===== src/rtl/logicnets_pkg.sv =====
// Shared types and helpers for the LogicNets LUT layer.
// Holds the sweep/run state encoding and a clog2 that never returns 0.
package logicnets_pkg;

    typedef enum logic {
        ST_CLEAR = 1'b0,
        ST_RUN   = 1'b1
    } state_t;

    function automatic int clog2_min1(input int n);
        return (n <= 2) ? 1 : $clog2(n);
    endfunction

endpackage


===== src/rtl/logicnets_lut_ram.sv =====
// One neuron truth table: 2^FAN_IN x OUT_BITS distributed RAM.
// Write lands on the clock edge; read is combinational; no backpressure.
module logicnets_lut_ram #(
    parameter int FAN_IN   = 6,
    parameter int OUT_BITS = 1
) (
    input  logic                clk,
    input  logic                we,
    input  logic [FAN_IN-1:0]   waddr,
    input  logic [OUT_BITS-1:0] wdata,
    input  logic [FAN_IN-1:0]   raddr,
    output logic [OUT_BITS-1:0] rdata
);

    logic [OUT_BITS-1:0] mem [2**FAN_IN];

    always_ff @(posedge clk) begin
        if (we) begin
            mem[waddr] <= wdata;
        end
    end

    assign rdata = mem[raddr];

endmodule


===== src/rtl/logicnets_lut_layer.sv =====
// Layer of N_NEURONS LUT neurons with runtime-loadable tables and a clear sweep.
// Latency 1 cycle; in_ready drops on config activity, during CLEAR, or when the output is stalled.
module logicnets_lut_layer
    import logicnets_pkg::*;
#(
    parameter int N_NEURONS = 4,
    parameter int FAN_IN    = 6,
    parameter int OUT_BITS  = 1,
    localparam int NB       = clog2_min1(N_NEURONS)
) (
    input  logic                          clk,
    input  logic                          rst,
    input  logic                          in_valid,
    output logic                          in_ready,
    input  logic [N_NEURONS*FAN_IN-1:0]   in_data,
    output logic                          out_valid,
    input  logic                          out_ready,
    output logic [N_NEURONS*OUT_BITS-1:0] out_data,
    input  logic                          cfg_we,
    input  logic [NB-1:0]                 cfg_neuron,
    input  logic [FAN_IN-1:0]             cfg_addr,
    input  logic [OUT_BITS-1:0]           cfg_data,
    input  logic                          cfg_clear,
    output logic                          cfg_busy
);

    state_t                        state_q, state_d;
    logic [FAN_IN-1:0]             sweep_cnt, sweep_d;
    logic                          clearing;
    logic                          cfg_wr_ok;
    logic                          accept;
    logic [FAN_IN-1:0]             wr_addr;
    logic [OUT_BITS-1:0]           wr_data;
    logic [N_NEURONS*OUT_BITS-1:0] lut_dat;

    always_ff @(posedge clk) begin
        if (rst) begin
            state_q   <= ST_CLEAR;
            sweep_cnt <= '0;
        end else begin
            state_q   <= state_d;
            sweep_cnt <= sweep_d;
        end
    end

    // cfg_clear is only looked at in RUN, so a clear request mid-sweep never restarts it.
    always_comb begin
        state_d = state_q;
        sweep_d = sweep_cnt;
        case (state_q)
            ST_CLEAR: begin
                sweep_d = sweep_cnt + 1'b1;
                if (sweep_cnt == {FAN_IN{1'b1}}) begin
                    state_d = ST_RUN;
                    sweep_d = '0;
                end
            end
            ST_RUN: begin
                if (cfg_clear) begin
                    state_d = ST_CLEAR;
                    sweep_d = '0;
                end
            end
            default: begin
                state_d = ST_CLEAR;
                sweep_d = '0;
            end
        endcase
    end

    assign clearing  = (state_q == ST_CLEAR);
    assign cfg_busy  = clearing;
    assign cfg_wr_ok = (state_q == ST_RUN) && cfg_we && !rst;
    assign in_ready  = (state_q == ST_RUN) && !cfg_we && !cfg_clear && (!out_valid || out_ready);
    assign accept    = in_valid && in_ready;

    // The sweep owns the write port while clearing; config writes get it otherwise.
    assign wr_addr = clearing ? sweep_cnt : cfg_addr;
    assign wr_data = clearing ? '0 : cfg_data;

    for (genvar i = 0; i < N_NEURONS; i++) begin : g_neuron
        logic we_i;
        assign we_i = clearing || (cfg_wr_ok && (cfg_neuron == NB'(i)));

        logicnets_lut_ram #(
            .FAN_IN   (FAN_IN),
            .OUT_BITS (OUT_BITS)
        ) u_ram (
            .clk   (clk),
            .we    (we_i),
            .waddr (wr_addr),
            .wdata (wr_data),
            .raddr (in_data[i*FAN_IN +: FAN_IN]),
            .rdata (lut_dat[i*OUT_BITS +: OUT_BITS])
        );
    end

    always_ff @(posedge clk) begin
        if (rst) begin
            out_valid <= 1'b0;
            out_data  <= '0;
        end else if (accept) begin
            out_valid <= 1'b1;
            out_data  <= lut_dat;
        end else if (out_ready) begin
            out_valid <= 1'b0;
        end
    end

endmodule


===== config.mk =====
export PLATFORM = asap7
export DESIGN_NAME = logicnets_lut_layer
export DESIGN_NICKNAME = d
export VERILOG_FILES = /design/src/rtl/logicnets_pkg.sv /design/src/rtl/logicnets_lut_ram.sv /design/src/rtl/logicnets_lut_layer.sv
export SDC_FILE = /design/constraint.sdc
export NUM_CORES = 1
export LEC_CHECK = 0
export BUFFER_PORTS_ARGS = -buffer_cell BUFx2_ASAP7_75t_R
export CAP_MARGIN = 20
export CORE_ASPECT_RATIO = 1.75
export CORE_MARGIN = 1.2
export CORE_UTILIZATION = 55
export CORNER = BC
export CTS_CLUSTER_DIAMETER = 25
export CTS_CLUSTER_SIZE = 40
export DETAILED_ROUTE_END_ITERATION = 10
export GPL_TIMING_DRIVEN = 0
export HOLD_SLACK_MARGIN = 5.0
export PLACE_DENSITY = 0.84
export REMOVE_ABC_BUFFERS = 1
export SYNTH_ARGS = -nofsm -noshare
export SYNTH_HDL_FRONTEND = slang
export SYNTH_SLANG_ARGS = --single-unit

===== constraint.sdc =====
# times in ps, capacitances in fF
create_clock -name clk -period 690 [get_ports clk]
set_clock_uncertainty 15 [all_clocks]
set_input_delay 34.5 -clock clk [delete_from_list [all_inputs] [get_ports clk]]
set_output_delay 34.5 -clock clk [all_outputs]
set_load 5 [all_outputs]

## Word-level counts from Yosys, hierarchy flattened

Memories as Yosys holds them, arrays and structs flattened. A register that Yosys moved wholly into a read port is not among the register bits.
Cells that the tools add are included.

- Flip-flop bits (word level): 8
- Bits in writable memories: 256
- Bits of input ports: 39
- Output and inout bits: 7
- Word-level logic and storage cells: 53
- Memories kept: 4

Memories:

| name | words | width | rd ports | clocked after Yosys merged registers in | wr ports | RTL line | RTL |
|---|---|---|---|---|---|---|---|
| g_neuron[0].u_ram.mem | 64 | 1 | 1 | 1 | 1 | logicnets_lut_ram.sv:15 | `logic [OUT_BITS-1:0] mem [2**FAN_IN];` |
| g_neuron[1].u_ram.mem | 64 | 1 | 1 | 1 | 1 | logicnets_lut_ram.sv:15 |  |
| g_neuron[2].u_ram.mem | 64 | 1 | 1 | 1 | 1 | logicnets_lut_ram.sv:15 |  |
| g_neuron[3].u_ram.mem | 64 | 1 | 1 | 1 | 1 | logicnets_lut_ram.sv:15 |  |

- Add/subtract/negate cells: 1
- Eq/ne operators: 5
- Muxes and demuxes: 18
- Bitwise logic cells: 1
- Reductions and logical operators: 21

Operator list:

| kind | count |
|---|---|
| 6-bit 2-to-1 mux | 3 |
| 1-bit 2-to-1 mux | 13 |
| 6-bit one-hot mux with 2 select lines | 1 |
| 1-bit logical AND | 10 |
| 6-bit by 1-bit adder with 6-bit output (second input constant) | 1 |
| 6-bit == test (second input constant) | 1 |
| 1-bit logical OR | 5 |
| 2-bit == test (second input constant) | 2 |
| 1-bit logical NOT | 4 |
| 2-bit by 1-bit == test with 1-bit output (second input constant) | 1 |
| 2-bit logical NOT | 1 |
| 2-bit != test (second input constant) | 1 |
| 1-bit one-hot mux with 2 select lines | 1 |
| 2-bit nonzero test | 1 |
| 1-bit NOT | 1 |

## Longest topological paths before layout

Gate-level depths: netlist of the first run.

- Depth in word-level cells: 6
- Depth in mapped cells: 9
- Mapped depth without buffers: 7

## Cells and area by module

A second synthesis of the first run with hierarchy kept.

- Cells, all modules: 1828
- Area, all modules: 215.594 sq um

By module, submodules not included:

| module | times used | cells each | area an instance (sq um) | sequential area each (sq um) |
|---|---|---|---|---|
| logicnets_lut_ram | 4 | 433 | 51.103 | 18.662 |
| logicnets_lut_layer | 1 | 96 | 11.183 | 3.499 |

## Worst setup path after synthesis of the first run

Ideal clock, no wire load.

- Path kind: reg2reg
- From: register state_q
- To: memory g_neuron[1].u_ram.mem[49]
- Library setup time: 14.4 ps
- Data arrival time: 238.2 ps
- Required time: 660.6 ps
- Setup slack: 422.4 ps
- Cell stages (with the launch flop): 10
- Buffers on the path: 2
- Clock period less this slack: 267.6 ps
- Cell sequence: DFFHQNx1 INVx3 OR2x6 OAI21x1 OR3x1 BUFx3 OR2x2 BUFx3 OR3x1 OAI21x1

- Cells in the longest elaborated chain, start to end: 6
- Elaborated cells between the ends (all ways): 9
- Those cells by class: mux (4); bitwise (1); reduce/logical (4)

RTL lines:

| what | RTL line | RTL |
|---|---|---|
| start: declaration | logicnets_lut_layer.sv:27 | `state_t state_q, state_d;` |
| start signal: assignment | logicnets_lut_layer.sv:41 | `state_q <= state_d;` |
| 1-bit logical AND (2 in series) | logicnets_lut_layer.sv:73 | `assign cfg_wr_ok = (state_q == ST_RUN) && cfg_we && !rst;` |
| 1-bit logical AND | logicnets_lut_layer.sv:83 | `assign we_i = clearing \|\| (cfg_wr_ok && (cfg_neuron == NB'(i)));` |
| 1-bit logical OR | logicnets_lut_layer.sv:83 |  |
| 1-bit 2-to-1 mux | logicnets_lut_ram.sv:18 | `if (we) begin` |
| 1-bit 2-to-1 mux (not written as such) | logicnets_lut_ram.sv:19 | `mem[waddr] <= wdata;` |
| end: declaration | logicnets_lut_ram.sv:15 |  |

Parallel ways exist; a longest one is shown, timed or not.

## Final worst setup path of the first run

- From: register state_q
- To: memory g_neuron[1].u_ram.mem[0]

The elaborated chain is that of the path after synthesis.

==> results of run 1 <==
[report_power, final]
part	internal, W	switching [W]	total [W]
Clock	0.000130	0.000191	0.000320
Combinational	0.0000575	0.0000759	0.000134
Sequential	0.000606	0.0000124	0.000618
[state kept, by name (all words and copies together), names as in the netlist]
| register | flops |
|---|---|
| state_q | 1 |
| out_data | 4 |
| sweep_cnt | 6 |
| out_valid | 1 |
| g_neuron.u_ram.mem | 256 |
[synth_stat cells, drive strengths merged]
master	n
OR4	124
BUF	175
NAND2	315
AO32	2
XNOR2	2
OR5	1
NAND3	1
AND3	29
AND5	1
AND2	16
OR3	178
INV	151
OA211	122
AOI211	2
DFFHQN	268
AO33	2
OR2	24
OAI21	153
AOI21	11
OA31	2
AO21	117
OA21	44
AND4	20
NOR2	95
[worst max-delay path, stage by stage (launching register included)]
cell and delay (ps):
DFFHQNx1 99, INVx3 50, NOR2x1 25, AO21x1 31, OR3x1 95, OR2x2 55
OR3x1 25, NAND2x1 8
[worst max-delay path by stage]
| stage | from | end | slack, ps | cells after the start |
|---|---|---|---|---|
| 2_1_floorplan | state_q | g_neuron[0].u_ram.mem[23] | -40 | 4 |
| 3_3_place_gp | state_q | g_neuron[0].u_ram.mem[39] | -199 | 4 |
| 3_5_place_dp | state_q | g_neuron[1].u_ram.mem[2] | 268 | 7 |
| 4_1_cts | state_q | g_neuron[1].u_ram.mem[0] | 266 | 7 |
| 5_1_grt | state_q | g_neuron[1].u_ram.mem[1] | 246 | 7 |
| 6_report | state_q | g_neuron[1].u_ram.mem[0] | 249 | 7 |
[logic make-up after synthesis]
kind of cell / Yosys count / share of synthesized area (%)
and+or+nand+nor: 804 / 32.9
AOI/OAI and AO/OA: 455 / 22.2
buffers and inverters: 326 / 9.57
DFF: 268 / 35.1
xor gates and xnor gates: 2 / 0.144
[metal layers]
layer	up-vias	track usage [%]
M3	1014	26.3
M2	8870	24.1
M5	2	1.64
M6	0	0
M1	6204	-
M7	-	0
M4	56	1.71
[what timing repair did]
item,in CTS,in global routing
endpoints found under the hold margin,17,0
gates resized for setup,0,0
hold buffers,25,0
endpoints found under the setup margin,0,0
[through the flow]
stage	std cells	total power (W)	setup slack (ps)	setup TNS (ps)
floorplan	1680	0.000731	-40.5	-373
global placement	1919	0.000765	-199	-26605
detailed placement	1949	0.000772	268	0
CTS	1986	0.00107	266	0
global route	1986	0.00109	246	0
finish	1986	0.00107	249	0
[layout make-up]
type                    instances  area share (%)
clock buffers                  11            1.35
inverters                     151            2.92
well taps                     194            2.47
clock inverters                 1           0.153
multi-input cells            1261            53.6
flip-flops and latches        268            34.1
repair buffers                100            5.45
==> impl_metrics.py, run 1 <==
metrics = {
    "routing": {
        "ant_nets": 0,
        "drt-pass1-iter-count": 4,
        "top_layer": "M6",
        "via_per_inst": 8.13,
        "drt-initial-drc-count": 478,
        "wl_per_cell_um": 2.44,
        "wl_um": 4850,
        "via_count": 16100,
        "wl_m4_um": 515,
        "drc": 0,
        "wl_m2_um": 1570,
        "dr_wl_m3_um": 2680,
    },
    "finish": {
        "area_growth_pct": 3.19,
        "final_cell_mix": "NAND2x1, DFFHQNx1, OR3x1",
        "postLayoutCoreUtil_pct": 57.9,
        "multi_input_area_um2": 123,
        "n_antenna_cell": 0,
        "design_area_um2": 229,
        "regArea_um2": 78.1,
        "fillers": 1990,
        "drive_gt1_share_pct": 18.6,
        "nNetsFinal": 1831,
        "final_common_cell": "NAND2x1",
    },
    "hold_path": {
        "hold_path_end": "g_neuron[3].u_ram.mem[52]",
        "hold_path_startpoint": "cfg_data",
        "holdCritPathClass": "input port to register",
        "whs_path_depth": 6,
    },
    "clocking": {
        "clk_pin_slew_worst_paths_ps": 25,
        "clockRootBuffer": "BUFx8",
        "cts_num_sinks": 268,
        "postCtsSetupBuffers": 0,
        "htree_levels": 1,
        "numCtsBuffers": 10,
        "clk_latency_ps": 63,
        "cts_tree": "done",
        "cts_buffer_depth": 3,
    },
    "timing": {
        "hold_viol_final": 0,
        "maxSlewViolCount": 0,
        "rsz0062_at_grt": "no",
        "period_minus_slack_ps": 441,
        "finalSetupViolations": 0,
        "fin_crit_sh_pct": 64.0,
        "max_freq_mhz": 2270,
        "worst_pin_slew_ps": 266,
        "max-slew-margin-rel_pct": 16.9,
        "hold_slack_ps": 5.65,
    },
    "yosys": {
        "synth_top_area_share_pct": 35.1,
        "netlist_instances": 1855,
        "avgSynthCellArea_um2": 0.120,
        "yosysSeqAreaShare_pct": 35.1,
        "ys_types": 33,
        "synth_top_area_cell": "DFFHQNx1",
        "synth_area_leaders": "DFFHQNx1, NAND2x1, OAI21x1",
        "syn_area_um2": 222,
        "ys_seq_elements": 268,
        "ys_warn_count": 1,
    },
    "critical_path": {
        "required_ps": 726,
        "worst-r2r-cell-count": 7,
        "crit_path_start_kind": "register",
        "critPathArrivalTime_ps": 477,
        "r2r-end": "g_neuron[1].u_ram.mem[0]",
        "endpoint_kind": "register",
        "critical_path_class": "register to register",
        "r2r-start": "state_q",
        "crit_fanout": 28,
        "r2r_slack_ps": 249,
    },
    "placement": {
        "gp_congestion": 0.567,
        "place_area_um2": 224,
        "dp_hpwl_um": 3340,
        "port_buffers": 45,
    },
    "global_routing": {
        "grtUsageTotal_pct": 11.2,
        "grt_pass1_vias": 14600,
        "grt_max_degree": 65,
        "gr-total-overflow": 0,
        "grt_pass1_wl_um": 7510,
    },
    "floorplan": {
        "io_pins": 46,
        "die_y_um": 29.0,
        "die-area_um2": 510,
        "fp.dieW_um": 17.6,
        "fp-row-count": 97,
        "core-area_um2": 396,
        "start_util_pct": 56.2,
    },
    "outcome": {
        "status": "finished clean",
    },
    "run": {
        "maxCapViolations": 0,
    },
    "power": {
        "power_density_nw_per_um2": 4670,
        "p_leak_nw": 160,
        "max-vdd-ir-drop_mv": 2.66,
    },
}
(Power assumes the default switching activity.)
==> inputs of run 2 (changes only) <==
ABC_AREA = 1   (was default)
clock period = 429 ps   (was 690 ps; I/O delays follow)
==> run 2 against run 1 <==
Power is 67% higher; synthesized cell count increased by 1.7%; area after synthesis is 5.3% higher; count of clock-buffer cells in the layout did not move; global-route usage grew 0.32 points; hold slack better by 0.95 ps; register-to-register slack got worse by 190 ps; core utilization grew 0.49 points; largest power group unchanged; maximum frequency up 20%.
==> impl_metrics.py, run 2 <==
metrics = {
    "clocking": {
        "cts_tree": "done",
        "cts_resized": 0,
        "htree_levels": 1,
        "numCtsBuffers": 10,
        "holdBufCountCts": 57,
        "clk_latency_ps": 64,
        "postCtsSetupBuffers": 0,
        "clockRootBuffer": "BUFx8",
        "clk_pin_slew_worst_paths_ps": 24,
        "cts_num_sinks": 268,
        "cts_buffer_depth": 3,
    },
    "finish": {
        "layoutNonFillerInstCount": 2081,
        "n_antenna_cell": 0,
        "postLayoutCoreUtil_pct": 58.4,
        "design_area_um2": 245,
        "nNetsFinal": 1920,
        "final_cell_mix": "OAI21x1, DFFHQNx1, NAND2x1",
        "largest_reg_flops": 256,
        "regMostFlops": "g_neuron.u_ram.mem",
        "final_common_cell": "OAI21x1",
        "top_regs": "g_neuron.u_ram.mem: 256 flops, sweep_cnt: 6 flops, out_data: 4 flops",
        "drive_gt1_share_pct": 18.8,
        "area_growth_pct": 4.76,
    },
    "yosys": {
        "yosysMostFrequentCell": "OAI21x1",
        "synth_comb_area_leader": "compound AO/OA/AOI/OAI gates",
        "synth_adder_area_share_pct": 0,
        "netlist_instances": 1887,
        "yosysSeqAreaShare_pct": 33.4,
        "ys_seq_elements": 268,
        "synth_top_area_cell": "DFFHQNx1",
        "synth_area_leaders": "DFFHQNx1, OAI21x1, NAND2x1",
        "synth_top_area_share_pct": 33.4,
        "synth_xor_xnor_area_share_pct": 0,
        "avgSynthCellArea_um2": 0.124,
        "ys_warn_count": 1,
        "syn_area_um2": 234,
        "ys_types": 29,
        "synth-compound-area-share_pct": 33.8,
        "synth_top_flop_cell": "DFFHQNx1",
        "async_reset_ff_share_pct": 0,
        "synth_commonest_cells": "OAI21x1, DFFHQNx1, NAND2x1",
        "synth_simple_gate_area_share_pct": 25.0,
    },
    "timing": {
        "max-slew-margin-rel_pct": 24.1,
        "period_minus_slack_ps": 368,
        "worst_pin_slew_ps": 243,
        "rsz0062_at_grt": "no",
        "max_freq_mhz": 2720,
        "fin_crit_sh_pct": 85.7,
        "maxSlewViolCount": 0,
        "hold_slack_ps": 6.60,
        "finalSetupViolations": 0,
        "hold_viol_final": 0,
    },
    "routing": {
        "wl_per_cell_um": 2.47,
        "via_per_inst": 7.69,
        "wl_m4_um": 481,
        "drt-pass1-iter-count": 4,
        "drt-initial-drc-count": 318,
        "wl_um": 5140,
        "dr_wl_m3_um": 2900,
        "wl_m2_um": 1610,
        "ant_nets": 0,
        "drc": 0,
        "via_count": 16000,
    },
    "hold_path": {
        "holdCritPathClass": "input port to register",
    },
    "floorplan": {
        "fp.dieW_um": 18.0,
        "start_util_pct": 55.8,
        "io_pins": 46,
        "fp-row-count": 100,
        "die-area_um2": 534,
        "die_y_um": 29.7,
        "core-area_um2": 420,
    },
    "critical_path": {
        "critical_path_class": "register to register",
        "endpoint_kind": "register",
        "cpPeakStageDelay_ps": 108,
        "required_ps": 473,
        "crit_path_start_kind": "register",
        "path_cells": "INVx11 -> NAND2x2 -> BUFx16f -> BUFx16f -> BUFx16f -> NOR2x1 -> AO21x2",
        "crit_fanout": 29,
        "r2r-start": "state_q",
        "r2r-end": "g_neuron[1].u_ram.mem[31]",
        "cp_slowest_cell": "DFFHQNx1",
        "r2r_slack_ps": 61,
        "critPathArrivalTime_ps": 412,
        "cp-startpoint": "state_q",
        "worst-r2r-cell-count": 7,
        "path_common_cell": "BUFx16f",
        "setup.worst_path.end": "g_neuron[1].u_ram.mem[31]",
    },
    "run": {
        "maxCapViolations": 0,
    },
    "placement": {
        "port_buffers": 45,
        "gp_congestion": 0.588,
        "placed_cells": 2012,
        "dp_hpwl_um": 3660,
        "place_area_um2": 238,
    },
    "power": {
        "p_int_w": 0.00130,
        "seq_power_share_pct": 56.4,
        "comb_power_share_pct": 14.7,
        "max-vdd-ir-drop_mv": 4.09,
        "p_clk_share_pct": 29.0,
        "swShare_pct": 27.3,
        "power_density_nw_per_um2": 7280,
        "p_leak_nw": 178,
        "power_switching_w": 0.000487,
    },
    "global_routing": {
        "gr-total-overflow": 0,
        "grt_pass1_vias": 14900,
        "grt_pass1_wl_um": 7910,
        "grt_max_degree": 52,
        "grtUsageTotal_pct": 11.6,
    },
    "outcome": {
        "status": "finished clean",
    },
}
[run 2: cell count changes after synthesis, sizes merged, moves of 40 or more]
cell / previous run / this run
OAI21: 153 / 278
OR3: 178 / 0
AOI21: 11 / 153
OA211: 122 / 4
AND2: 16 / 71
NOR2: 95 / 169
AO21: 117 / 266
OR4: 124 / 0
NAND2: 315 / 275
[run 2: worst max-delay path: cells and delay by family, from the launching register on]
kind / cells / cell delay (ps)
DFF: 1 / 108
AOI/OAI and AO/OA: 1 / 20
buffers and inverters: 4 / 100
and+or+nand+nor: 2 / 76
[run 2: kinds of logic after synthesis]
family | count (synthesis)
DFF | 268
and+or+nand+nor | 602
buffers and inverters | 274
AOI/OAI and AO/OA | 743
[run 2: worst min-delay path by stage]
stage	from	to	cells after the start
2_1_floorplan	rst	sweep_cnt[0]	1
3_3_place_gp	g_neuron[3].u_ram.mem[29]	g_neuron[3].u_ram.mem[29]	1
3_5_place_dp	g_neuron[2].u_ram.mem[22]	g_neuron[2].u_ram.mem[22]	1
4_1_cts	out_ready	out_valid	7
5_1_grt	cfg_clear	sweep_cnt[5]	6
6_report	cfg_clear	sweep_cnt[5]	6
[run 2: through the flow]
stage	worst slack, ps	setup TNS [ps]	total power [W]
after floorplan	-619	-139957	0.00123
after global placement	-801	-175620	0.00129
after detailed placement	70.0	0	0.00130
after CTS	86.0	0	0.00178
after global routing	52.4	0	0.00182
final	61.3	0	0.00179
[run 2: final cells by class]
class,instances,area [µm²]
well taps,200,5.83
clock buffers,11,3.09
fillers,2047,175
multi-input cells,1345,138
flip-flops and latches,268,78.1
clock inverters,1,0.350
repair buffers,122,13.9
inverters,134,6.20
[run 2: per-layer routing]
metal	vias to the layer above	global-route usage, %	share of wire [%]
M4	67	1.89	9.4
M3	883	27.1	56
M2	8877	23.7	31
M5	0	2.65	3.0
M6	0	0	0
M7	-	0	0
M1	6181	-	-
[run 2: power by group through the flow]
| stage | logic [W] | registers, W | clock network (W) |
|---|---|---|---|
| floorplan | 0.000181 | 0.00105 | 0 |
| global placement | 0.000246 | 0.00105 | 0 |
| detailed placement | 0.000250 | 0.00105 | 0 |
| CTS | 0.000260 | 0.00101 | 0.000516 |
| global route | 0.000272 | 0.00101 | 0.000537 |
| finish | 0.000262 | 0.00101 | 0.000518 |
